==> src/rtl/riscv_pkg.sv <==
// Shared RISC-V pipeline definitions: ALU opcode encodings and register-address width.
package riscv_pkg;

  localparam int unsigned RA_W = 5;

  typedef enum logic [3:0] {
    ALU_ADD  = 4'b0000,
    ALU_SUB  = 4'b0001,
    ALU_AND  = 4'b0010,
    ALU_OR   = 4'b0011,
    ALU_SLL  = 4'b0100,
    ALU_SLT  = 4'b0101,
    ALU_XOR  = 4'b0110,
    ALU_SRL  = 4'b0111,
    ALU_SRA  = 4'b1000,
    ALU_SLTU = 4'b1001
  } alu_ctrl_e;

endpackage

==> src/rtl/id_ex_stage_fwd_mux.sv <==
// Operand forwarding select: x0 reads zero, then MEM writeback, then WB writeback, else the given data.
module fwd_mux #(
  parameter int unsigned WIDTH  = 32,
  parameter int unsigned RA_W   = 5,
  parameter bit          FWD_EN = 1'b1
) (
  input  logic [RA_W-1:0]  rs_i,
  input  logic [WIDTH-1:0] rs_data_i,
  input  logic [RA_W-1:0]  mem_rd_i,
  input  logic             mem_reg_write_i,
  input  logic [WIDTH-1:0] mem_result_i,
  input  logic [RA_W-1:0]  wb_rd_i,
  input  logic             wb_reg_write_i,
  input  logic [WIDTH-1:0] wb_result_i,
  output logic [WIDTH-1:0] data_o
);

  logic mem_hit;
  logic wb_hit;

  assign mem_hit = mem_reg_write_i && (mem_rd_i == rs_i);
  assign wb_hit  = wb_reg_write_i && (wb_rd_i == rs_i);

  always_comb begin
    data_o = rs_data_i;
    if (rs_i == '0) begin
      data_o = '0;
    end else if (FWD_EN && mem_hit) begin
      data_o = mem_result_i;
    end else if (FWD_EN && wb_hit) begin
      data_o = wb_result_i;
    end
  end

endmodule

==> src/rtl/id_ex_stage.sv <==
// ID/EX pipeline register with valid/ready handshake, operand forwarding and hazard stall.
// Build option: define ID_EX_FORWARDING_EN for forwarding; otherwise stall on any pending writer.
module id_ex_stage #(
  parameter int unsigned WIDTH = 32,
  parameter int unsigned RA_W  = riscv_pkg::RA_W
) (
  input  logic             clk,
  input  logic             rst_n,
  input  logic             id_valid,
  output logic             id_ready,
  input  logic [RA_W-1:0]  id_rs1,
  input  logic [RA_W-1:0]  id_rs2,
  input  logic [RA_W-1:0]  id_rd,
  input  logic [WIDTH-1:0] id_rs1_data,
  input  logic [WIDTH-1:0] id_rs2_data,
  input  logic [WIDTH-1:0] id_imm,
  input  logic [WIDTH-1:0] id_pc,
  input  logic [3:0]       id_alu_ctrl,
  input  logic             id_src_a,
  input  logic             id_src_b,
  input  logic             id_reg_write,
  input  logic             id_mem_read,
  input  logic [RA_W-1:0]  mem_rd,
  input  logic             mem_reg_write,
  input  logic [WIDTH-1:0] mem_result,
  input  logic [RA_W-1:0]  wb_rd,
  input  logic             wb_reg_write,
  input  logic [WIDTH-1:0] wb_result,
  input  logic             flush,
  output logic             ex_valid,
  input  logic             ex_ready,
  output logic [WIDTH-1:0] alu_a,
  output logic [WIDTH-1:0] alu_b,
  output logic [3:0]       alu_ctrl,
  output logic [RA_W-1:0]  ex_rd,
  output logic             ex_reg_write,
  output logic             ex_mem_read,
  output logic [WIDTH-1:0] ex_store_data,
  output logic [WIDTH-1:0] ex_pc
);

  import riscv_pkg::*;

`ifdef ID_EX_FORWARDING_EN
  localparam bit FWD_EN = 1'b1;
`else
  localparam bit FWD_EN = 1'b0;
`endif

  logic             valid_q,     valid_d;
  logic [RA_W-1:0]  rs1_q,       rs1_d;
  logic [RA_W-1:0]  rs2_q,       rs2_d;
  logic [RA_W-1:0]  rd_q,        rd_d;
  logic [WIDTH-1:0] rs1_data_q,  rs1_data_d;
  logic [WIDTH-1:0] rs2_data_q,  rs2_data_d;
  logic [WIDTH-1:0] imm_q,       imm_d;
  logic [WIDTH-1:0] pc_q,        pc_d;
  alu_ctrl_e        alu_ctrl_q,  alu_ctrl_d;
  logic             src_a_q,     src_a_d;
  logic             src_b_q,     src_b_d;
  logic             reg_write_q, reg_write_d;
  logic             mem_read_q,  mem_read_d;

  logic [WIDTH-1:0] id_rs1_fwd, id_rs2_fwd;
  logic [WIDTH-1:0] ex_rs1_fwd, ex_rs2_fwd;
  logic             hazard;
  logic             capture;

  function automatic logic rs_hit(input logic [RA_W-1:0] rd, input logic we,
                                  input logic [RA_W-1:0] rs);
    return we && (rd == rs) && (rs != '0);
  endfunction

  fwd_mux #(.WIDTH(WIDTH), .RA_W(RA_W), .FWD_EN(FWD_EN)) u_fwd_id_rs1 (
    .rs_i(id_rs1), .rs_data_i(id_rs1_data),
    .mem_rd_i(mem_rd), .mem_reg_write_i(mem_reg_write), .mem_result_i(mem_result),
    .wb_rd_i(wb_rd), .wb_reg_write_i(wb_reg_write), .wb_result_i(wb_result),
    .data_o(id_rs1_fwd)
  );

  fwd_mux #(.WIDTH(WIDTH), .RA_W(RA_W), .FWD_EN(FWD_EN)) u_fwd_id_rs2 (
    .rs_i(id_rs2), .rs_data_i(id_rs2_data),
    .mem_rd_i(mem_rd), .mem_reg_write_i(mem_reg_write), .mem_result_i(mem_result),
    .wb_rd_i(wb_rd), .wb_reg_write_i(wb_reg_write), .wb_result_i(wb_result),
    .data_o(id_rs2_fwd)
  );

  fwd_mux #(.WIDTH(WIDTH), .RA_W(RA_W), .FWD_EN(FWD_EN)) u_fwd_ex_rs1 (
    .rs_i(rs1_q), .rs_data_i(rs1_data_q),
    .mem_rd_i(mem_rd), .mem_reg_write_i(mem_reg_write), .mem_result_i(mem_result),
    .wb_rd_i(wb_rd), .wb_reg_write_i(wb_reg_write), .wb_result_i(wb_result),
    .data_o(ex_rs1_fwd)
  );

  fwd_mux #(.WIDTH(WIDTH), .RA_W(RA_W), .FWD_EN(FWD_EN)) u_fwd_ex_rs2 (
    .rs_i(rs2_q), .rs_data_i(rs2_data_q),
    .mem_rd_i(mem_rd), .mem_reg_write_i(mem_reg_write), .mem_result_i(mem_result),
    .wb_rd_i(wb_rd), .wb_reg_write_i(wb_reg_write), .wb_result_i(wb_result),
    .data_o(ex_rs2_fwd)
  );

`ifdef ID_EX_FORWARDING_EN
  // Only a load in EX cannot be forwarded in time.
  assign hazard = rs_hit(rd_q, valid_q && mem_read_q, id_rs1) ||
                  rs_hit(rd_q, valid_q && mem_read_q, id_rs2);
`else
  assign hazard = rs_hit(rd_q,   valid_q && reg_write_q, id_rs1) ||
                  rs_hit(rd_q,   valid_q && reg_write_q, id_rs2) ||
                  rs_hit(mem_rd, mem_reg_write,          id_rs1) ||
                  rs_hit(mem_rd, mem_reg_write,          id_rs2) ||
                  rs_hit(wb_rd,  wb_reg_write,           id_rs1) ||
                  rs_hit(wb_rd,  wb_reg_write,           id_rs2);
`endif

  assign id_ready = (!valid_q || ex_ready) && !hazard && !flush;
  assign capture  = id_valid && id_ready;

  always_comb begin
    valid_d     = valid_q;
    rs1_d       = rs1_q;
    rs2_d       = rs2_q;
    rd_d        = rd_q;
    rs1_data_d  = rs1_data_q;
    rs2_data_d  = rs2_data_q;
    imm_d       = imm_q;
    pc_d        = pc_q;
    alu_ctrl_d  = alu_ctrl_q;
    src_a_d     = src_a_q;
    src_b_d     = src_b_q;
    reg_write_d = reg_write_q;
    mem_read_d  = mem_read_q;

    if (flush) begin
      valid_d = 1'b0;
    end else if (capture) begin
      valid_d = 1'b1;
    end else if (valid_q && ex_ready) begin
      valid_d = 1'b0;
    end

    if (capture) begin
      rs1_d       = id_rs1;
      rs2_d       = id_rs2;
      rd_d        = id_rd;
      rs1_data_d  = id_rs1_fwd;
      rs2_data_d  = id_rs2_fwd;
      imm_d       = id_imm;
      pc_d        = id_pc;
      alu_ctrl_d  = alu_ctrl_e'(id_alu_ctrl);
      src_a_d     = id_src_a;
      src_b_d     = id_src_b;
      reg_write_d = id_reg_write;
      mem_read_d  = id_mem_read;
    end else if (FWD_EN && valid_q && !ex_ready && !flush) begin
      // Absorb writebacks while stalled so a value retiring from WB is not lost.
      rs1_data_d = ex_rs1_fwd;
      rs2_data_d = ex_rs2_fwd;
    end
  end

  always_ff @(posedge clk or negedge rst_n) begin
    if (!rst_n) begin
      valid_q     <= 1'b0;
      rs1_q       <= '0;
      rs2_q       <= '0;
      rd_q        <= '0;
      rs1_data_q  <= '0;
      rs2_data_q  <= '0;
      imm_q       <= '0;
      pc_q        <= '0;
      alu_ctrl_q  <= ALU_ADD;
      src_a_q     <= 1'b0;
      src_b_q     <= 1'b0;
      reg_write_q <= 1'b0;
      mem_read_q  <= 1'b0;
    end else begin
      valid_q     <= valid_d;
      rs1_q       <= rs1_d;
      rs2_q       <= rs2_d;
      rd_q        <= rd_d;
      rs1_data_q  <= rs1_data_d;
      rs2_data_q  <= rs2_data_d;
      imm_q       <= imm_d;
      pc_q        <= pc_d;
      alu_ctrl_q  <= alu_ctrl_d;
      src_a_q     <= src_a_d;
      src_b_q     <= src_b_d;
      reg_write_q <= reg_write_d;
      mem_read_q  <= mem_read_d;
    end
  end

  assign ex_valid      = valid_q;
  assign alu_a         = src_a_q ? pc_q  : ex_rs1_fwd;
  assign alu_b         = src_b_q ? imm_q : ex_rs2_fwd;
  assign ex_store_data = ex_rs2_fwd;
  assign alu_ctrl      = alu_ctrl_q;
  assign ex_rd         = rd_q;
  assign ex_pc         = pc_q;
  assign ex_reg_write  = valid_q && reg_write_q;
  assign ex_mem_read   = valid_q && mem_read_q;

endmodule
==> config.mk <==
export PLATFORM = ihp-sg13g2
export DESIGN_NAME = id_ex_stage
export DESIGN_NICKNAME = d
export VERILOG_FILES = /design/src/rtl/riscv_pkg.sv /design/src/rtl/id_ex_stage_fwd_mux.sv /design/src/rtl/id_ex_stage.sv
export SDC_FILE = /design/constraint.sdc
export NUM_CORES = 1
export LEC_CHECK = 0
export BUFFER_PORTS_ARGS = -buffer_cell sg13g2_buf_4
export CAP_MARGIN = 5
export CORE_MARGIN = 18
export CORE_UTILIZATION = 44
export DETAILED_ROUTE_END_ITERATION = 8
export PLACE_DENSITY = 0.77
export SYNTH_ARGS = -nofsm -noshare
export SYNTH_HDL_FRONTEND = slang
export SYNTH_SLANG_ARGS = --single-unit
==> constraint.sdc <==
create_clock -name clk -period 1.55 [get_ports clk]
set_clock_uncertainty 0.05 [all_clocks]
set_input_delay 0.2325 -clock clk [delete_from_list [all_inputs] [get_ports clk]]
set_output_delay 0.2325 -clock clk [all_outputs]
set_load 0.01 [all_outputs]
==> ihp-sg13g2_excerpts/config.mk <==
# Excerpt of ihp-sg13g2/config.mk
# A value set with ?= is a default, which the design's own settings replace.
export DONT_USE_CELLS += \
sg13g2_lgcp_1 \
sg13g2_sighold \
sg13g2_slgcp_1 \
sg13g2_dfrbp_2
export IO_PLACER_V ?= Metal2
export IO_PLACER_H ?= Metal3
export CORE_MARGIN ?= 17.5
export PLACE_DENSITY ?= 0.65
export MIN_ROUTING_LAYER    ?= Metal2
export MAX_ROUTING_LAYER    ?= Metal5
==> ihp-sg13g2_excerpts/tech.lef <==
# Excerpt of ihp-sg13g2/lef/sg13g2_tech.lef
LAYER Metal2
  TYPE ROUTING ;
  DIRECTION VERTICAL ;
  PITCH 0.48 ;
  WIDTH 0.20 ;
END Metal2
LAYER Metal3
  TYPE ROUTING ;
  DIRECTION HORIZONTAL ;
  PITCH 0.42 ;
  WIDTH 0.20 ;
END Metal3
LAYER Metal4
  TYPE ROUTING ;
  DIRECTION VERTICAL ;
  PITCH 0.48 ;
  WIDTH 0.20 ;
END Metal4
LAYER Metal5
  TYPE ROUTING ;
  DIRECTION HORIZONTAL ;
  PITCH 0.42 ;
  WIDTH 0.20 ;
END Metal5
# Excerpt of ihp-sg13g2/lef/sg13g2_stdcell.lef
SITE CoreSite
  CLASS CORE ;
  SIZE 0.48 BY 3.78 ;
END CoreSite
==> ihp-sg13g2_excerpts/setRC.tcl <==
# Excerpt of ihp-sg13g2/setRC.tcl
# kohm/um and pF/um, for estimates until the routed wires are extracted.
set_layer_rc -layer Metal2 -resistance 2.53519E-03 -capacitance 1.69121E-04
set_layer_rc -layer Metal3 -resistance 1.54329E-03 -capacitance 1.82832E-04
set_layer_rc -layer Metal4 -resistance 6.31424E-04 -capacitance 1.66454E-04
set_layer_rc -layer Metal5 -resistance 6.84051E-04 -capacitance 8.57431E-05
set_wire_rc -signal -resistance 2.07259E-03 -capacitance 1.73072E-04
set_wire_rc -clock -resistance 2.48603E-03 -capacitance 1.44812E-04
==> ihp-sg13g2_excerpts/cells.lib <==
/* An excerpt, not the whole library; the values are those that the flow read. It holds, for a
   selection of cell families, the type with the most instances after synthesis of run 1. It also
   covers part of the worst setup path after synthesis of run 1. Delay tables are given for some
   arcs of that path. Everything else is left out. */
/* ihp-sg13g2/lib/sg13g2_stdcell_typ_1p20V_25C.lib */
library (sg13g2_stdcell_typ_1p20V_25C) {
  delay_model : table_lookup;
  capacitive_load_unit (1,pf);
  leakage_power_unit : "1pW";
  time_unit : "1ns";
  voltage_unit : "1V";
  input_threshold_pct_fall : 50;
  input_threshold_pct_rise : 50;
  nom_temperature : 25;
  nom_voltage : 1.2;
  output_threshold_pct_fall : 50;
  output_threshold_pct_rise : 50;
  slew_lower_threshold_pct_fall : 20;
  slew_lower_threshold_pct_rise : 20;
  slew_upper_threshold_pct_fall : 80;
  slew_upper_threshold_pct_rise : 80;
  operating_conditions (sg13g2_stdcell_typ_1p20V_25C) {
    process : 1;
    temperature : 25;
    voltage : 1.2;
  }
  lu_table_template (TIMING_DELAY_7x7ds1) {
    variable_1 : input_net_transition;
    variable_2 : total_output_net_capacitance;
  }
  cell (sg13g2_and2_1) {
    area : 9.072;
    cell_leakage_power : 137.61;
    pin (X) {
      direction : "output";
      function : "(A*B)";
      max_capacitance : 0.3;
    }
    pin (A) {
      direction : "input";
      capacitance : 0.00254256;
    }
    pin (B) {
      direction : "input";
      capacitance : 0.00253612;
    }
  }
  cell (sg13g2_buf_2) {
    area : 9.072;
    pin (X) {
      direction : "output";
      function : "A";
      max_capacitance : 0.6;
      timing () {
        related_pin : "A";
        timing_sense : positive_unate;
        timing_type : combinational;
        cell_fall (TIMING_DELAY_7x7ds1) {
          index_1 ("0.0186, 0.0966, 0.174, 0.3294, 0.6408, 1.263, 2.5074");
          index_2 ("0.001, 0.0468, 0.078, 0.1296, 0.216, 0.36, 0.6");
          values ( \
            "0.0610477, 0.122568, 0.157706, 0.215185, 0.311077, 0.470558, 0.736255", \
            "0.0973287, 0.160149, 0.195372, 0.252816, 0.348678, 0.508213, 0.773823", \
            "0.121182, 0.185907, 0.221283, 0.278717, 0.374545, 0.533945, 0.799671", \
            "0.154834, 0.224317, 0.259635, 0.317004, 0.4127, 0.572011, 0.837483", \
            "0.200369, 0.278554, 0.314848, 0.371552, 0.466412, 0.625818, 0.890958", \
            "0.25536, 0.348347, 0.386094, 0.442896, 0.537948, 0.696205, 0.961124", \
            "0.323575, 0.436744, 0.478766, 0.539276, 0.635419, 0.794093, 1.05872" \
          );
        }
      }
    }
    pin (A) {
      direction : "input";
      capacitance : 0.00261926;
    }
  }
  cell (sg13g2_dfrbpq_1) {
    area : 48.9888;
    cell_leakage_power : 510.516;
    pin (Q) {
      direction : "output";
      function : "IQ";
      max_capacitance : 0.3;
    }
    pin (CLK) {
      direction : "input";
      capacitance : 0.00276968;
    }
    pin (D) {
      direction : "input";
      capacitance : 0.00141962;
    }
    pin (RESET_B) {
      direction : "input";
      capacitance : 0.00508666;
    }
    ff (IQ,IQN) {
      clear : "RESET_B'";
      clocked_on : "CLK";
      next_state : "D";
    }
  }
  cell (sg13g2_inv_1) {
    area : 5.4432;
    cell_leakage_power : 63.0032;
    pin (Y) {
      direction : "output";
      function : "!(A)";
      max_capacitance : 0.3;
    }
    pin (A) {
      direction : "input";
      capacitance : 0.00286745;
    }
  }
  cell (sg13g2_mux2_1) {
    area : 18.144;
    cell_leakage_power : 246.339;
    pin (X) {
      direction : "output";
      function : "(!S*A0)+(S*A1)";
      max_capacitance : 0.3;
    }
    pin (A0) {
      direction : "input";
      capacitance : 0.00278055;
    }
    pin (A1) {
      direction : "input";
      capacitance : 0.00288461;
    }
    pin (S) {
      direction : "input";
      capacitance : 0.00505031;
    }
  }
  cell (sg13g2_nand3_1) {
    area : 9.072;
    pin (Y) {
      direction : "output";
      function : "!(A*B*C)";
      max_capacitance : 0.3;
      timing () {
        related_pin : "C";
        timing_sense : negative_unate;
        timing_type : combinational;
        cell_fall (TIMING_DELAY_7x7ds1) {
          index_1 ("0.0186, 0.0966, 0.174, 0.3294, 0.6408, 1.263, 2.5074");
          index_2 ("0.001, 0.0234, 0.039, 0.0648, 0.108, 0.18, 0.3");
          values ( \
            "0.0571511, 0.192513, 0.285443, 0.439264, 0.696317, 1.12471, 1.839", \
            "0.0828929, 0.223763, 0.317191, 0.471129, 0.728545, 1.15743, 1.87152", \
            "0.099889, 0.250183, 0.344842, 0.499122, 0.756678, 1.18554, 1.8998", \
            "0.123249, 0.295429, 0.395541, 0.55316, 0.811579, 1.24064, 1.95658", \
            "0.153729, 0.37037, 0.482429, 0.65214, 0.919915, 1.35218, 2.06685", \
            "0.191117, 0.4857, 0.621321, 0.817591, 1.11162, 1.56554, 2.29138", \
            "0.248953, 0.650458, 0.832689, 1.07665, 1.42319, 1.93123, 2.70611" \
          );
        }
      }
    }
    pin (A) {
      direction : "input";
      capacitance : 0.00287977;
    }
    pin (B) {
      direction : "input";
      capacitance : 0.00300949;
    }
    pin (C) {
      direction : "input";
      capacitance : 0.00297917;
    }
  }
  cell (sg13g2_nor2_2) {
    area : 10.8864;
    pin (Y) {
      direction : "output";
      function : "!(A+B)";
      max_capacitance : 0.3;
      timing () {
        related_pin : "B";
        timing_sense : negative_unate;
        timing_type : combinational;
        cell_rise (TIMING_DELAY_7x7ds1) {
          index_1 ("0.0186, 0.0966, 0.174, 0.3294, 0.6408, 1.263, 2.5074");
          index_2 ("0.001, 0.0234, 0.039, 0.0648, 0.108, 0.18, 0.3");
          values ( \
            "0.0310609, 0.0993172, 0.144975, 0.219761, 0.344584, 0.552478, 0.899323", \
            "0.0515849, 0.133242, 0.179925, 0.255235, 0.380412, 0.588677, 0.935714", \
            "0.062146, 0.161613, 0.212425, 0.289809, 0.415365, 0.623506, 0.970105", \
            "0.0767924, 0.204997, 0.266687, 0.354271, 0.486423, 0.696637, 1.04305", \
            "0.0960221, 0.26652, 0.346924, 0.456857, 0.612191, 0.839146, 1.19266", \
            "0.121341, 0.34647, 0.454533, 0.599503, 0.797765, 1.07213, 1.46405", \
            "0.153764, 0.45101, 0.594452, 0.790402, 1.05603, 1.41106, 1.90204" \
          );
        }
      }
    }
    pin (A) {
      direction : "input";
      capacitance : 0.00580332;
    }
    pin (B) {
      direction : "input";
      capacitance : 0.00560432;
    }
  }
  cell (sg13g2_o21ai_1) {
    area : 9.072;
    cell_leakage_power : 126.64;
    pin (Y) {
      direction : "output";
      function : "!((A1+A2)*B1)";
      max_capacitance : 0.3;
    }
    pin (A1) {
      direction : "input";
      capacitance : 0.00337155;
    }
    pin (A2) {
      direction : "input";
      capacitance : 0.0033406;
    }
    pin (B1) {
      direction : "input";
      capacitance : 0.00320963;
    }
  }
}
== The excerpt's cells in the synthesized netlist of run 1 ==
{| class="wikitable"
|+ Instances and area
! cell type !! number !! total area (um^2)
|-
| dfrbpq_1 || 152 || 7446.3
|-
| mux2_1 || 151 || 2739.7
|-
| inv_1 || 70 || 381.0
|-
| and2_1 || 66 || 598.8
|-
| o21ai_1 || 64 || 580.6
|-
| buf_2 || 5 || 45.4
|-
| nor2_2 || 1 || 10.9
|-
| nand3_1 || 1 || 9.1
|-
| other types (18) || 143 || 1931.0
|-
| all cells || 653 || 13742.8
|}

== Cell delays on the worst setup path before layout of run 1 ==
Ideal clock, no wire load.

* Path type: input to register
* Arrival at the input port: 0.2325 ns

{| class="wikitable"
|+ Arc by arc
! cell type !! pins !! edge in and out !! input transition (ns) !! output load (pF) !! cell delay (ns) !! output arrival (ns)
|-
| buf_4 || A->X || fall->fall || 0.0000 || 0.0257 || 0.0706 || 0.3031
|-
| nor4_2 || A->Y || fall->rise || 0.0338 || 0.0092 || 0.1654 || 0.4685
|-
| a221oi_1 || A2->Y || rise->fall || 0.1406 || 0.0030 || 0.1119 || 0.5803
|-
| a22oi_1 || A2->Y || fall->rise || 0.0788 || 0.0062 || 0.1156 || 0.6960
|-
| nand3_1 || C->Y || rise->fall || 0.0985 || 0.0026 || 0.0932 || 0.7892
|-
| buf_2 || A->X || fall->fall || 0.0518 || 0.0208 || 0.1033 || 0.8924
|-
| nor2_2 || B->Y || fall->rise || 0.0452 || 0.0250 || 0.1157 || 1.0082
|-
| buf_16 || A->X || rise->rise || 0.1219 || 0.1734 || 0.1366 || 1.1448
|-
| buf_16 || A->X || rise->rise || 0.0596 || 0.0510 || 0.0858 || 1.2305
|-
| mux2_1 || S->X || rise->fall || 0.0284 || 0.0014 || 0.1440 || 1.3746
|}

* Arrival time: 1.3746 ns
* Required time: 1.3779 ns
* Path slack: 0.0033 ns

==> results of run 1 <==
-- what timing repair did --
| item | 4_1_cts | 5_1_grt |
|---|---|---|
| endpoints found under the hold margin | 101 | 5 |
| setup buffers | 43 | 7 |
| gates resized for setup | 40 | 68 |
| endpoints found under the setup margin | 71 | 226 |
| pin swaps | 21 | 36 |
| hold buffers | 101 | 5 |
-- cell families after synthesis --
logic type,count (synthesis)
flip-flops,152
multiplexers,151
buffers and inverters,123
AO/OA/AOI/OAI,104
AND/OR/NAND/NOR,95
XOR/XNOR,28
-- sequential cells by signal (all words and copies together), names as in the netlist --
name / count
alu_ctrl: 4
ex_pc: 32
ex_rd: 5
ex_valid: 1
imm_q: 32
mem_read_q: 1
reg_write_q: 1
rs1_data_q: 32
rs1_q: 5
rs2_data_q: 32
rs2_q: 5
src_a_q: 1
src_b_q: 1
-- synth_stat cells --
| library cell | instances | area share, % |
|---|---|---|
| a21o_1 | 1 | 0.092 |
| a21oi_1 | 1 | 0.066 |
| a221oi_1 | 3 | 0.32 |
| a22oi_1 | 35 | 2.8 |
| and2_1 | 66 | 4.4 |
| buf_1 | 30 | 1.6 |
| buf_16 | 11 | 3.6 |
| buf_2 | 5 | 0.33 |
| buf_4 | 7 | 0.74 |
| dfrbpq_1 | 152 | 54 |
| inv_1 | 70 | 2.8 |
| mux2_1 | 151 | 20 |
| nand2_1 | 6 | 0.32 |
| nand2b_1 | 1 | 0.066 |
| nand3_1 | 1 | 0.066 |
| nand4_1 | 1 | 0.079 |
| nor2_1 | 4 | 0.21 |
| nor2_2 | 1 | 0.079 |
| nor2b_1 | 2 | 0.13 |
| nor4_1 | 9 | 0.71 |
| nor4_2 | 1 | 0.16 |
| o21ai_1 | 64 | 4.2 |
| or2_1 | 2 | 0.13 |
| or3_1 | 1 | 0.092 |
| xnor2_1 | 2 | 0.21 |
| xor2_1 | 26 | 2.7 |
-- worst max-delay path, delay by kind of cell, from the launching register on --
kind	cells	cell delay, ps
buffers and inverters	3	290
AND/OR/NAND/NOR	2	190
XOR/XNOR	1	120
AO/OA/AOI/OAI	2	240
flip-flops	1	190
-- cell type report --
class                      count  area, sq um
timing repair buffer         587         8540
fill                        1080         7571
sequential                   152         7464
multi-input combinational    378         5126
clock buffer                  49         1504
inverter                      70        381.0
clock inverter                 8        43.55
-- power by group through the flow --
stage	Sequential, W	Combinational [W]	Clock, W
global placement	0.00671	0.00322	0
CTS	0.00670	0.00362	0.00445
global route	0.00681	0.00422	0.00468
floorplan	0.00663	0.00147	0
detailed placement	0.00673	0.00327	0
finish	0.00673	0.00398	0.00448
-- worst max-delay path by stage --
| stage | from | end | slack [ps] | cells after the start |
|---|---|---|---|---|
| after global routing | ex_rd[1]$_DFFE_PN0P_ | id_ready | -210 | 8 |
| after CTS | ex_rd[1]$_DFFE_PN0P_ | id_ready | -70 | 7 |
| final | ex_rd[3]$_DFFE_PN0P_ | id_ready | -110 | 8 |
| after floorplan | id_rs1[2] | rs2_q[2]$_DFFE_PN0P_ | 3 | 10 |
| after detailed placement | id_rs1[2] | imm_q[21]$_DFFE_PN0P_ | -160 | 10 |
| after global placement | id_rs1[2] | imm_q[30]$_DFFE_PN0P_ | -100 | 10 |
-- routing by layer --
layer   global-route usage [%]  wire (um)  vias to the layer above
Metal1                       -          -                     3513
Metal2                   28.24      22320                     3301
Metal3                   18.51      18190                      179
Metal4                  0.3326       1644                        2
Metal5                       0         30                        -
-- through the flow --
stage	std cells	hold slack [ps]	setup TNS (ps)	util, %
2_1_floorplan	653	219.0	0	-
3_3_place_gp	1036	229.0	-6902	61.19
3_5_place_dp	1036	233.0	-14100	61.19
4_1_cts	1236	1.507	-1701	73.40
5_1_grt	1244	0.6664	-20020	75.28
6_report	1244	23.90	-2242	75.28
==> out/qor.txt, run 1 <==
CP startpoint kind -> register
Seq/Total Area, Yosys -> 54.18%
Hold Path Depth -> 2
Seq cells post-synth -> 152
GRT Total Usage -> 11.50%
Top-Level Pins -> 373
placed inst area -> 0.01874 sq mm
most common cell after layout, fill and taps aside -> buf_4
crit path kind -> reg2out
routed length per instance -> 33.91 um
failing checks -> fanout limit, setup timing
fmax -> 601.8 MHz
fin worst setup slack -> -111.8 ps
Final min period -> 1662 ps
Slowest Stage Delay on Critical Path -> 190 ps
Iter 0 DRT Violations -> 471
CP Cell Sequence -> xor2_1 > nor4_2 > a22oi_1 > buf_1 > a22oi_1 > buf_2 > nor2_2 > buf_8
RSZ-0062 raised after global routing -> yes
final wirelength -> 42.19 mm
Die X -> 212.7 um
Synthesized Nets -> 885
I/O Buffers -> 308
r2r worst-path depth -> 12
Switching Power -> 0.003333 W
synth unique cells -> 26
drt pass-1 iters -> 4
FF-to-FF End -> rs2_data_q[9]$_DFFE_PN0P_
Syn Area/Cell -> 21.05 sq um
fin. max-slew vios -> 0
global-route wire length before repair -> 57.96 mm
CP Data Required Time -> 1270 ps
pwr/cell area -> 659.1 mW/mm^2
P_int -> 0.01187 W
ANT nets after route -> 0
Post-Syn Instances -> 653
Final Total Pwr -> 0.01520 W
sequential fraction of design power -> 44.3%
Worst-Margin Slew -> 264.0 ps
Place WS -> -164.2 ps
Slew headroom -> 89.47%
Skew-Pair Late Insertion Delay -> 370 ps
Max-Cap Viols -> 0
Pleak -> 775.5 nW
Antenna Cells -> 0
total global routing overflow -> 0
final hold vios -> 0
Clock Path Buffers -> 3
commonest cells after routing, fill and taps aside -> buf_4 (304), mux2_1 (151), dfrbpq_1 (142)
DRC violations left -> 0
cts bufs inserted -> 49
max-fanout violation count -> 1
# Taps -> 0
Core ar. -> 0.03063 sq mm
Detailed Place HPWL -> 28.31 mm
placer congestion estimate -> 0.6005
HP Class -> in2reg
Vias -> 6,995
final period utilization -> 107.2%
Die ar. -> 0.04526 sq mm
worst hold start -> id_rs2[1]
r2r setup slk -> -40 ps
routed vias/inst -> 5.623
fin nets -> 1,470
root buf cell -> buf_8
area fraction in compound gates after synthesis -> 7.463%
crit path max-delay cell type -> dfrbpq_2
largest family of logic cells by synthesized area -> multiplexers
area grow syn2layout -> 67.78%
Setup crit end kind -> output pin
FF-to-FF Start -> ex_rd[3]$_DFFE_PN0P_
vias in the first global route -> 7,336
CTS H-Tree Depth -> 5
Arr. time, crit path -> 1380 ps
initial antenna violation count -> 0
largest net degree at the start of global routing -> 17
Die Ht -> 212.7 um
Crit Path Max Fanout -> 2
Worst Hold Endpoint -> rs2_q[1]$_DFFE_PN0P_
post-synthesis mux area share -> 19.94%
Starting Density -> 44.87%
synthesized cell area -> 0.01374 sq mm
cell repeated most along the worst path -> a22oi_1
clock share of power -> 29.5%
row cnt -> 46
# setup viols final -> 72
Sink Count -> 152
Syn. warnings -> 1
XOR/XNOR Fraction of Synth Area -> 2.957%
Clock transition at path regs -> 30 ps
outcome -> finished with violations
CTS tree -> done
cell area after layout -> 0.02306 sq mm
share of cells above drive strength 1 -> 37.54%
Sw Share -> 21.93%
peak supply drop -> 0.008346 V
Combinational Power Share -> 26.2%
simple-gate area share of the yosys netlist -> 6.403%
Power figures use the tool's default switching activity.
==> run 2: changes to the inputs <==
--- a/config.mk
+++ b/config.mk
@@ -11,6 +11,7 @@
 export CORE_UTILIZATION = 44
 export DETAILED_ROUTE_END_ITERATION = 8
 export PLACE_DENSITY = 0.77
+export SETUP_SLACK_MARGIN = 0.05
 export SYNTH_ARGS = -nofsm -noshare
 export SYNTH_HDL_FRONTEND = slang
 export SYNTH_SLANG_ARGS = --single-unit
==> out/qor.txt, run 2 (same netlist as run 1, synthesis figures left out) <==
Slowest Stage Delay on Critical Path -> 190 ps
Top-Level Pins -> 373
Starting Density -> 44.87%
Vias -> 7,214
Worst-Margin Slew -> 269.2 ps
crit path launch -> rs2_q[0]$_DFFE_PN0P_
Place WS -> -175.8 ps
# setup viols final -> 179
Fillers -> 1,002
Metal3 wire len -> 18.85 mm
Crit Path Max Fanout -> 7
FF-to-FF End -> rs2_data_q[1]$_DFFE_PN0P_
I/O Buffers -> 308
row cnt -> 46
area grow syn2layout -> 74.35%
CP startpoint kind -> register
DR WL Metal4 -> 1.961 mm
CP Data Required Time -> 1270 ps
max-fanout violation count -> 1
final wirelength -> 43.87 mm
Detailed Place HPWL -> 27.77 mm
CTS tree -> done
root buf cell -> buf_8
global-route wire length before repair -> 59.03 mm
crit path to -> alu_b[11]
DRC violations left -> 0
# Taps -> 0
Clock transition at path regs -> 30 ps
Antenna Cells -> 0
ANT nets after route -> 0
Final Non-Filler Cells -> 1,253
final hold vios -> 0
drt pass-1 iters -> 5
initial antenna violation count -> 0
Die ar. -> 0.04526 sq mm
Core ar. -> 0.03063 sq mm
total global routing overflow -> 0
Die X -> 212.7 um
Metal2 WL -> 23.06 mm
Layout Utilization -> 78.23%
Setup crit end kind -> output pin
Sink Count -> 152
CP Buf/Inv Count -> 3
CP Cell Sequence -> nor4_2 > nand2b_1 > buf_8 > buf_16 > and2_2 > mux2_2 > buf_8
commonest cells after routing, fill and taps aside -> buf_4 (309), mux2_1 (150), dfrbpq_1 (142)
Critical Path Stages -> 7
cts bufs inserted -> 49
pwr/cell area -> 643.9 mW/mm^2
RSZ-0062 raised after global routing -> yes
peak supply drop -> 0.005932 V
HP Class -> in2reg
Pleak -> 754.6 nW
Final min period -> 1673 ps
crit path kind -> reg2out
Slew headroom -> 89.26%
largest net degree at the start of global routing -> 17
fin worst setup slack -> -123.5 ps
Clock Path Buffers -> 3
multi-input logic area -> 0.005142 sq mm
GRT Total Usage -> 11.71%
crit path max-delay cell type -> dfrbpq_2
Iter 0 DRT Violations -> 544
share of cells above drive strength 1 -> 39.11%
fmax -> 597.6 MHz
Skew-Pair Late Insertion Delay -> 370 ps
Arr. time, crit path -> 1390 ps
final period utilization -> 108.0%
outcome -> finished with violations
crit-path leading delay family -> simple AND/OR/NAND/NOR gates
vias in the first global route -> 7,476
routed vias/inst -> 5.757
cell count after placement -> 1,030
r2r setup slk -> -100 ps
failing checks -> fanout limit, setup timing
CTS H-Tree Depth -> 5
most common cell after layout, fill and taps aside -> buf_4
r2r worst-path depth -> 13
routed length per instance -> 35.01 um
Hold Path Depth -> 2
fin. max-slew vios -> 0
placer congestion estimate -> 0.6126
Reg area -> 0.007464 sq mm
FF-to-FF Start -> ex_rd[4]$_DFFE_PN0P_
cell repeated most along the worst path -> buf_8
Max-Cap Viols -> 0
fin nets -> 1,479
Die Ht -> 212.7 um
run 2: worst reg2reg max path, stage by stage (launching register included):
cell and delay [ps]:
dfrbpq_2 200, buf_2 80, xor2_1 130, nor4_2 70, a22oi_1 110, buf_1 100
nand3_1 110, buf_1 110, buf_2 80, buf_8 90, buf_8 80, buf_16 70
o21ai_1 130, o21ai_1 100
run 2: per-stage QoR:
| stage | hold WS (ps) | area [sq um] | setup TNS (ps) | power [W] |
|---|---|---|---|---|
| 2_1_floorplan | 219.0 | 13820 | 0 | 0.008112 |
| 3_3_place_gp | 228.0 | 18760 | -11900 | 0.009927 |
| 3_5_place_dp | 233.5 | 18760 | -14280 | 0.009987 |
| 4_1_cts | 0.1953 | 22680 | -1612 | 0.01484 |
| 5_1_grt | -1.630 | 23960 | -25530 | 0.01591 |
| 6_report | 15.85 | 23960 | -6185 | 0.01543 |
run 2: routing by layer:
layer	part of all wire, %	track usage (%)
Metal5	0.0023	0
Metal2	53	28.89
Metal4	4.5	0.5675
Metal3	43	18.57
run 2: layout make-up:
class	count	share of cell area [%]
inverter	70	1.605
sequential	152	31.15
multi-input combinational	378	21.46
timing repair buffer	596	39.33
clock inverter	8	0.1817
clock buffer	49	6.277
run 2: worst min-delay path by stage:
stage | start | to
3_3_place_gp | rs2_data_q[0]$_DFFE_PN0P_ | rs2_data_q[0]$_DFFE_PN0P_
3_5_place_dp | rs2_data_q[23]$_DFFE_PN0P_ | rs2_data_q[23]$_DFFE_PN0P_
5_1_grt | id_rd[1] | ex_rd[1]$_DFFE_PN0P_
4_1_cts | id_pc[0] | ex_pc[0]$_DFFE_PN0P_
2_1_floorplan | rs2_data_q[0]$_DFFE_PN0P_ | rs2_data_q[0]$_DFFE_PN0P_
6_report | id_pc[0] | ex_pc[0]$_DFFE_PN0P_
run 2: repair_timing:
item                                    in CTS  in global routing
hold buffers                                96                  4
setup buffers                               43                 29
gates resized for setup                     67                105
endpoints found under the setup margin     112                248
endpoints found under the hold margin       96                  4
pin swaps                                   38                 52
run 2: power breakdown:
part / internal [W] / total (W) / switching [W]
registers: 0.00634 / 0.00674 / 0.000401
logic: 0.00261 / 0.00420 / 0.00159
clock network: 0.00307 / 0.00449 / 0.00142
==> run 3: changes to the inputs <==
--- a/config.mk
+++ b/config.mk
@@ -8,9 +8,9 @@
 export BUFFER_PORTS_ARGS = -buffer_cell sg13g2_buf_4
 export CAP_MARGIN = 5
 export CORE_MARGIN = 18
-export CORE_UTILIZATION = 44
+export CORE_UTILIZATION = 40
 export DETAILED_ROUTE_END_ITERATION = 8
-export PLACE_DENSITY = 0.77
+export PLACE_DENSITY = 0.71
 export SETUP_SLACK_MARGIN = 0.05
 export SYNTH_ARGS = -nofsm -noshare
 export SYNTH_HDL_FRONTEND = slang
==> out/qor.txt, run 3 (same netlist as run 1, synthesis figures left out) <==
share of cells above drive strength 1 -> 38.80%
routed length per instance -> 32.71 um
Arr. time, crit path -> 1350 ps
Metal3 wire len -> 18.66 mm
WHS -> 20.58 ps
peak supply drop -> 0.008588 V
vias in the first global route -> 7,518
RSZ-0062 raised after global routing -> yes
area grow syn2layout -> 75.08%
Crit Path Max Fanout -> 8
CTS H-Tree Depth -> 5
Die ar. -> 0.04900 sq mm
largest net degree at the start of global routing -> 17
r2r worst-path depth -> 10
Die Ht -> 221.4 um
DR WL Metal4 -> 1.411 mm
Hold Path Depth -> 2
# setup viols final -> 70
Skew-Pair Late Insertion Delay -> 380 ps
GRT Total Usage -> 10.60%
Final Non-Filler Cells -> 1,268
HP Class -> in2reg
final period utilization -> 105.3%
CTS tree -> done
Final min period -> 1631 ps
placer congestion estimate -> 0.6202
total global routing overflow -> 0
crit path max-delay cell type -> dfrbpq_2
outcome -> finished with violations
max layer used -> Metal4
Clock transition at path regs -> 30 ps
global-route wire length before repair -> 58.14 mm
Final Total Pwr -> 0.01540 W
ANT nets after route -> 0
crit path kind -> reg2out
final hold vios -> 0
Starting Density -> 40.99%
Iter 0 DRT Violations -> 352
Metal2 WL -> 21.41 mm
fmax -> 612.9 MHz
r2r setup slk -> -30 ps
cts bufs inserted -> 49
commonest cells after routing, fill and taps aside -> buf_4 (292), mux2_1 (151), dfrbpq_1 (142)
root buf cell -> buf_8
Vias -> 7,071
cell count after placement -> 1,036
DRC violations left -> 0
Pleak -> 912.5 nW
drt pass-1 iters -> 4
Die X -> 221.4 um
fin. max-slew vios -> 0
final wirelength -> 41.48 mm
row cnt -> 48
Sink Count -> 152
routed vias/inst -> 5.576
Detailed Place HPWL -> 28.66 mm
I/O Buffers -> 308
failing checks -> fanout limit, setup timing
CP startpoint kind -> register
# Taps -> 0
max-fanout violation count -> 1
fin worst setup slack -> -81.48 ps
Max-Cap Viols -> 0
Antenna Cells -> 0
most common cell after layout, fill and taps aside -> buf_4
CP Cell Sequence -> nor4_2 > nand2b_1 > buf_8 > buf_8 > and2_2 > mux2_1 > buf_4
Top-Level Pins -> 373
Slowest Stage Delay on Critical Path -> 180 ps
setup TNS -> -2362 ps
cell repeated most along the worst path -> buf_8
Clock Path Buffers -> 3
pwr/cell area -> 640.0 mW/mm^2
Core ar. -> 0.03353 sq mm
Setup crit end kind -> output pin
Slew headroom -> 89.64%
initial antenna violation count -> 0
fin nets -> 1,494
CP Data Required Time -> 1270 ps
Worst-Margin Slew -> 259.7 ps
## run 3: power by group
group	internal [W]	switching, W
registers	0.00634	0.000386
clock network	0.00307	0.00136
logic	0.00269	0.00155
## run 3: final cells by class
type / count / area [sq um]
timing repair buffer: 611 / 9524
fill: 1310 / 9468
sequential: 152 / 7464
multi-input combinational: 378 / 5140
clock buffer: 49 / 1504
inverter: 70 / 386.5
clock inverter: 8 / 43.55
## run 3: timing repair
| item | CTS | global route |
|---|---|---|
| endpoints found under the setup margin | 100 | 238 |
| pin swaps | 62 | 34 |
| gates cloned | 0 | 0 |
| gates resized for setup | 74 | 95 |
| hold buffers | 99 | 9 |
| hold endpoints to repair | 99 | 9 |
| setup buffers | 48 | 26 |
## run 3: metrics by stage
stage          instance area [sq um]  util, %  setup slack [ps]
2_1_floorplan                  13820        -             26.92
3_3_place_gp                   18880    56.30            -154.3
3_5_place_dp                   18880    56.30            -193.1
4_1_cts                        22890    68.26            -55.01
5_1_grt                        24060    71.76            -229.2
6_report                       24060    71.76            -81.48
## run 3: worst max-delay path: cells and delay by family, from the launching register on
kind	cells	cell delay (ps)
AND/OR/NAND/NOR	3	370
buffers and inverters	3	290
flip-flops	1	180
multiplexers	1	130
## run 3: final timing paths
| check | startpoint | end |
|---|---|---|
| setup reg to reg | ex_rd[2]$_DFFE_PN0P_ | ex_pc[21]$_DFFE_PN0P_ |
| hold / removal | id_pc[2] | ex_pc[2]$_DFFE_PN0P_ |
| setup / recovery | rs2_q[0]$_DFFE_PN0P_ | alu_b[31] |
| hold reg to reg | rs2_data_q[21]$_DFFE_PN0P_ | rs2_data_q[21]$_DFFE_PN0P_ |
| max in group asynchronous | rst_n | rs1_data_q[22]$_DFFE_PN0P_ |
| min in group asynchronous | rst_n | imm_q[10]$_DFFE_PN0P_ |
## run 3: per-layer routing
layer   GRT usage, %  vias to the layer above
Metal5             0                        -
Metal4        0.3600                        0
Metal2         25.76                     3319
Metal3         17.19                      174
Metal1             -                     3578
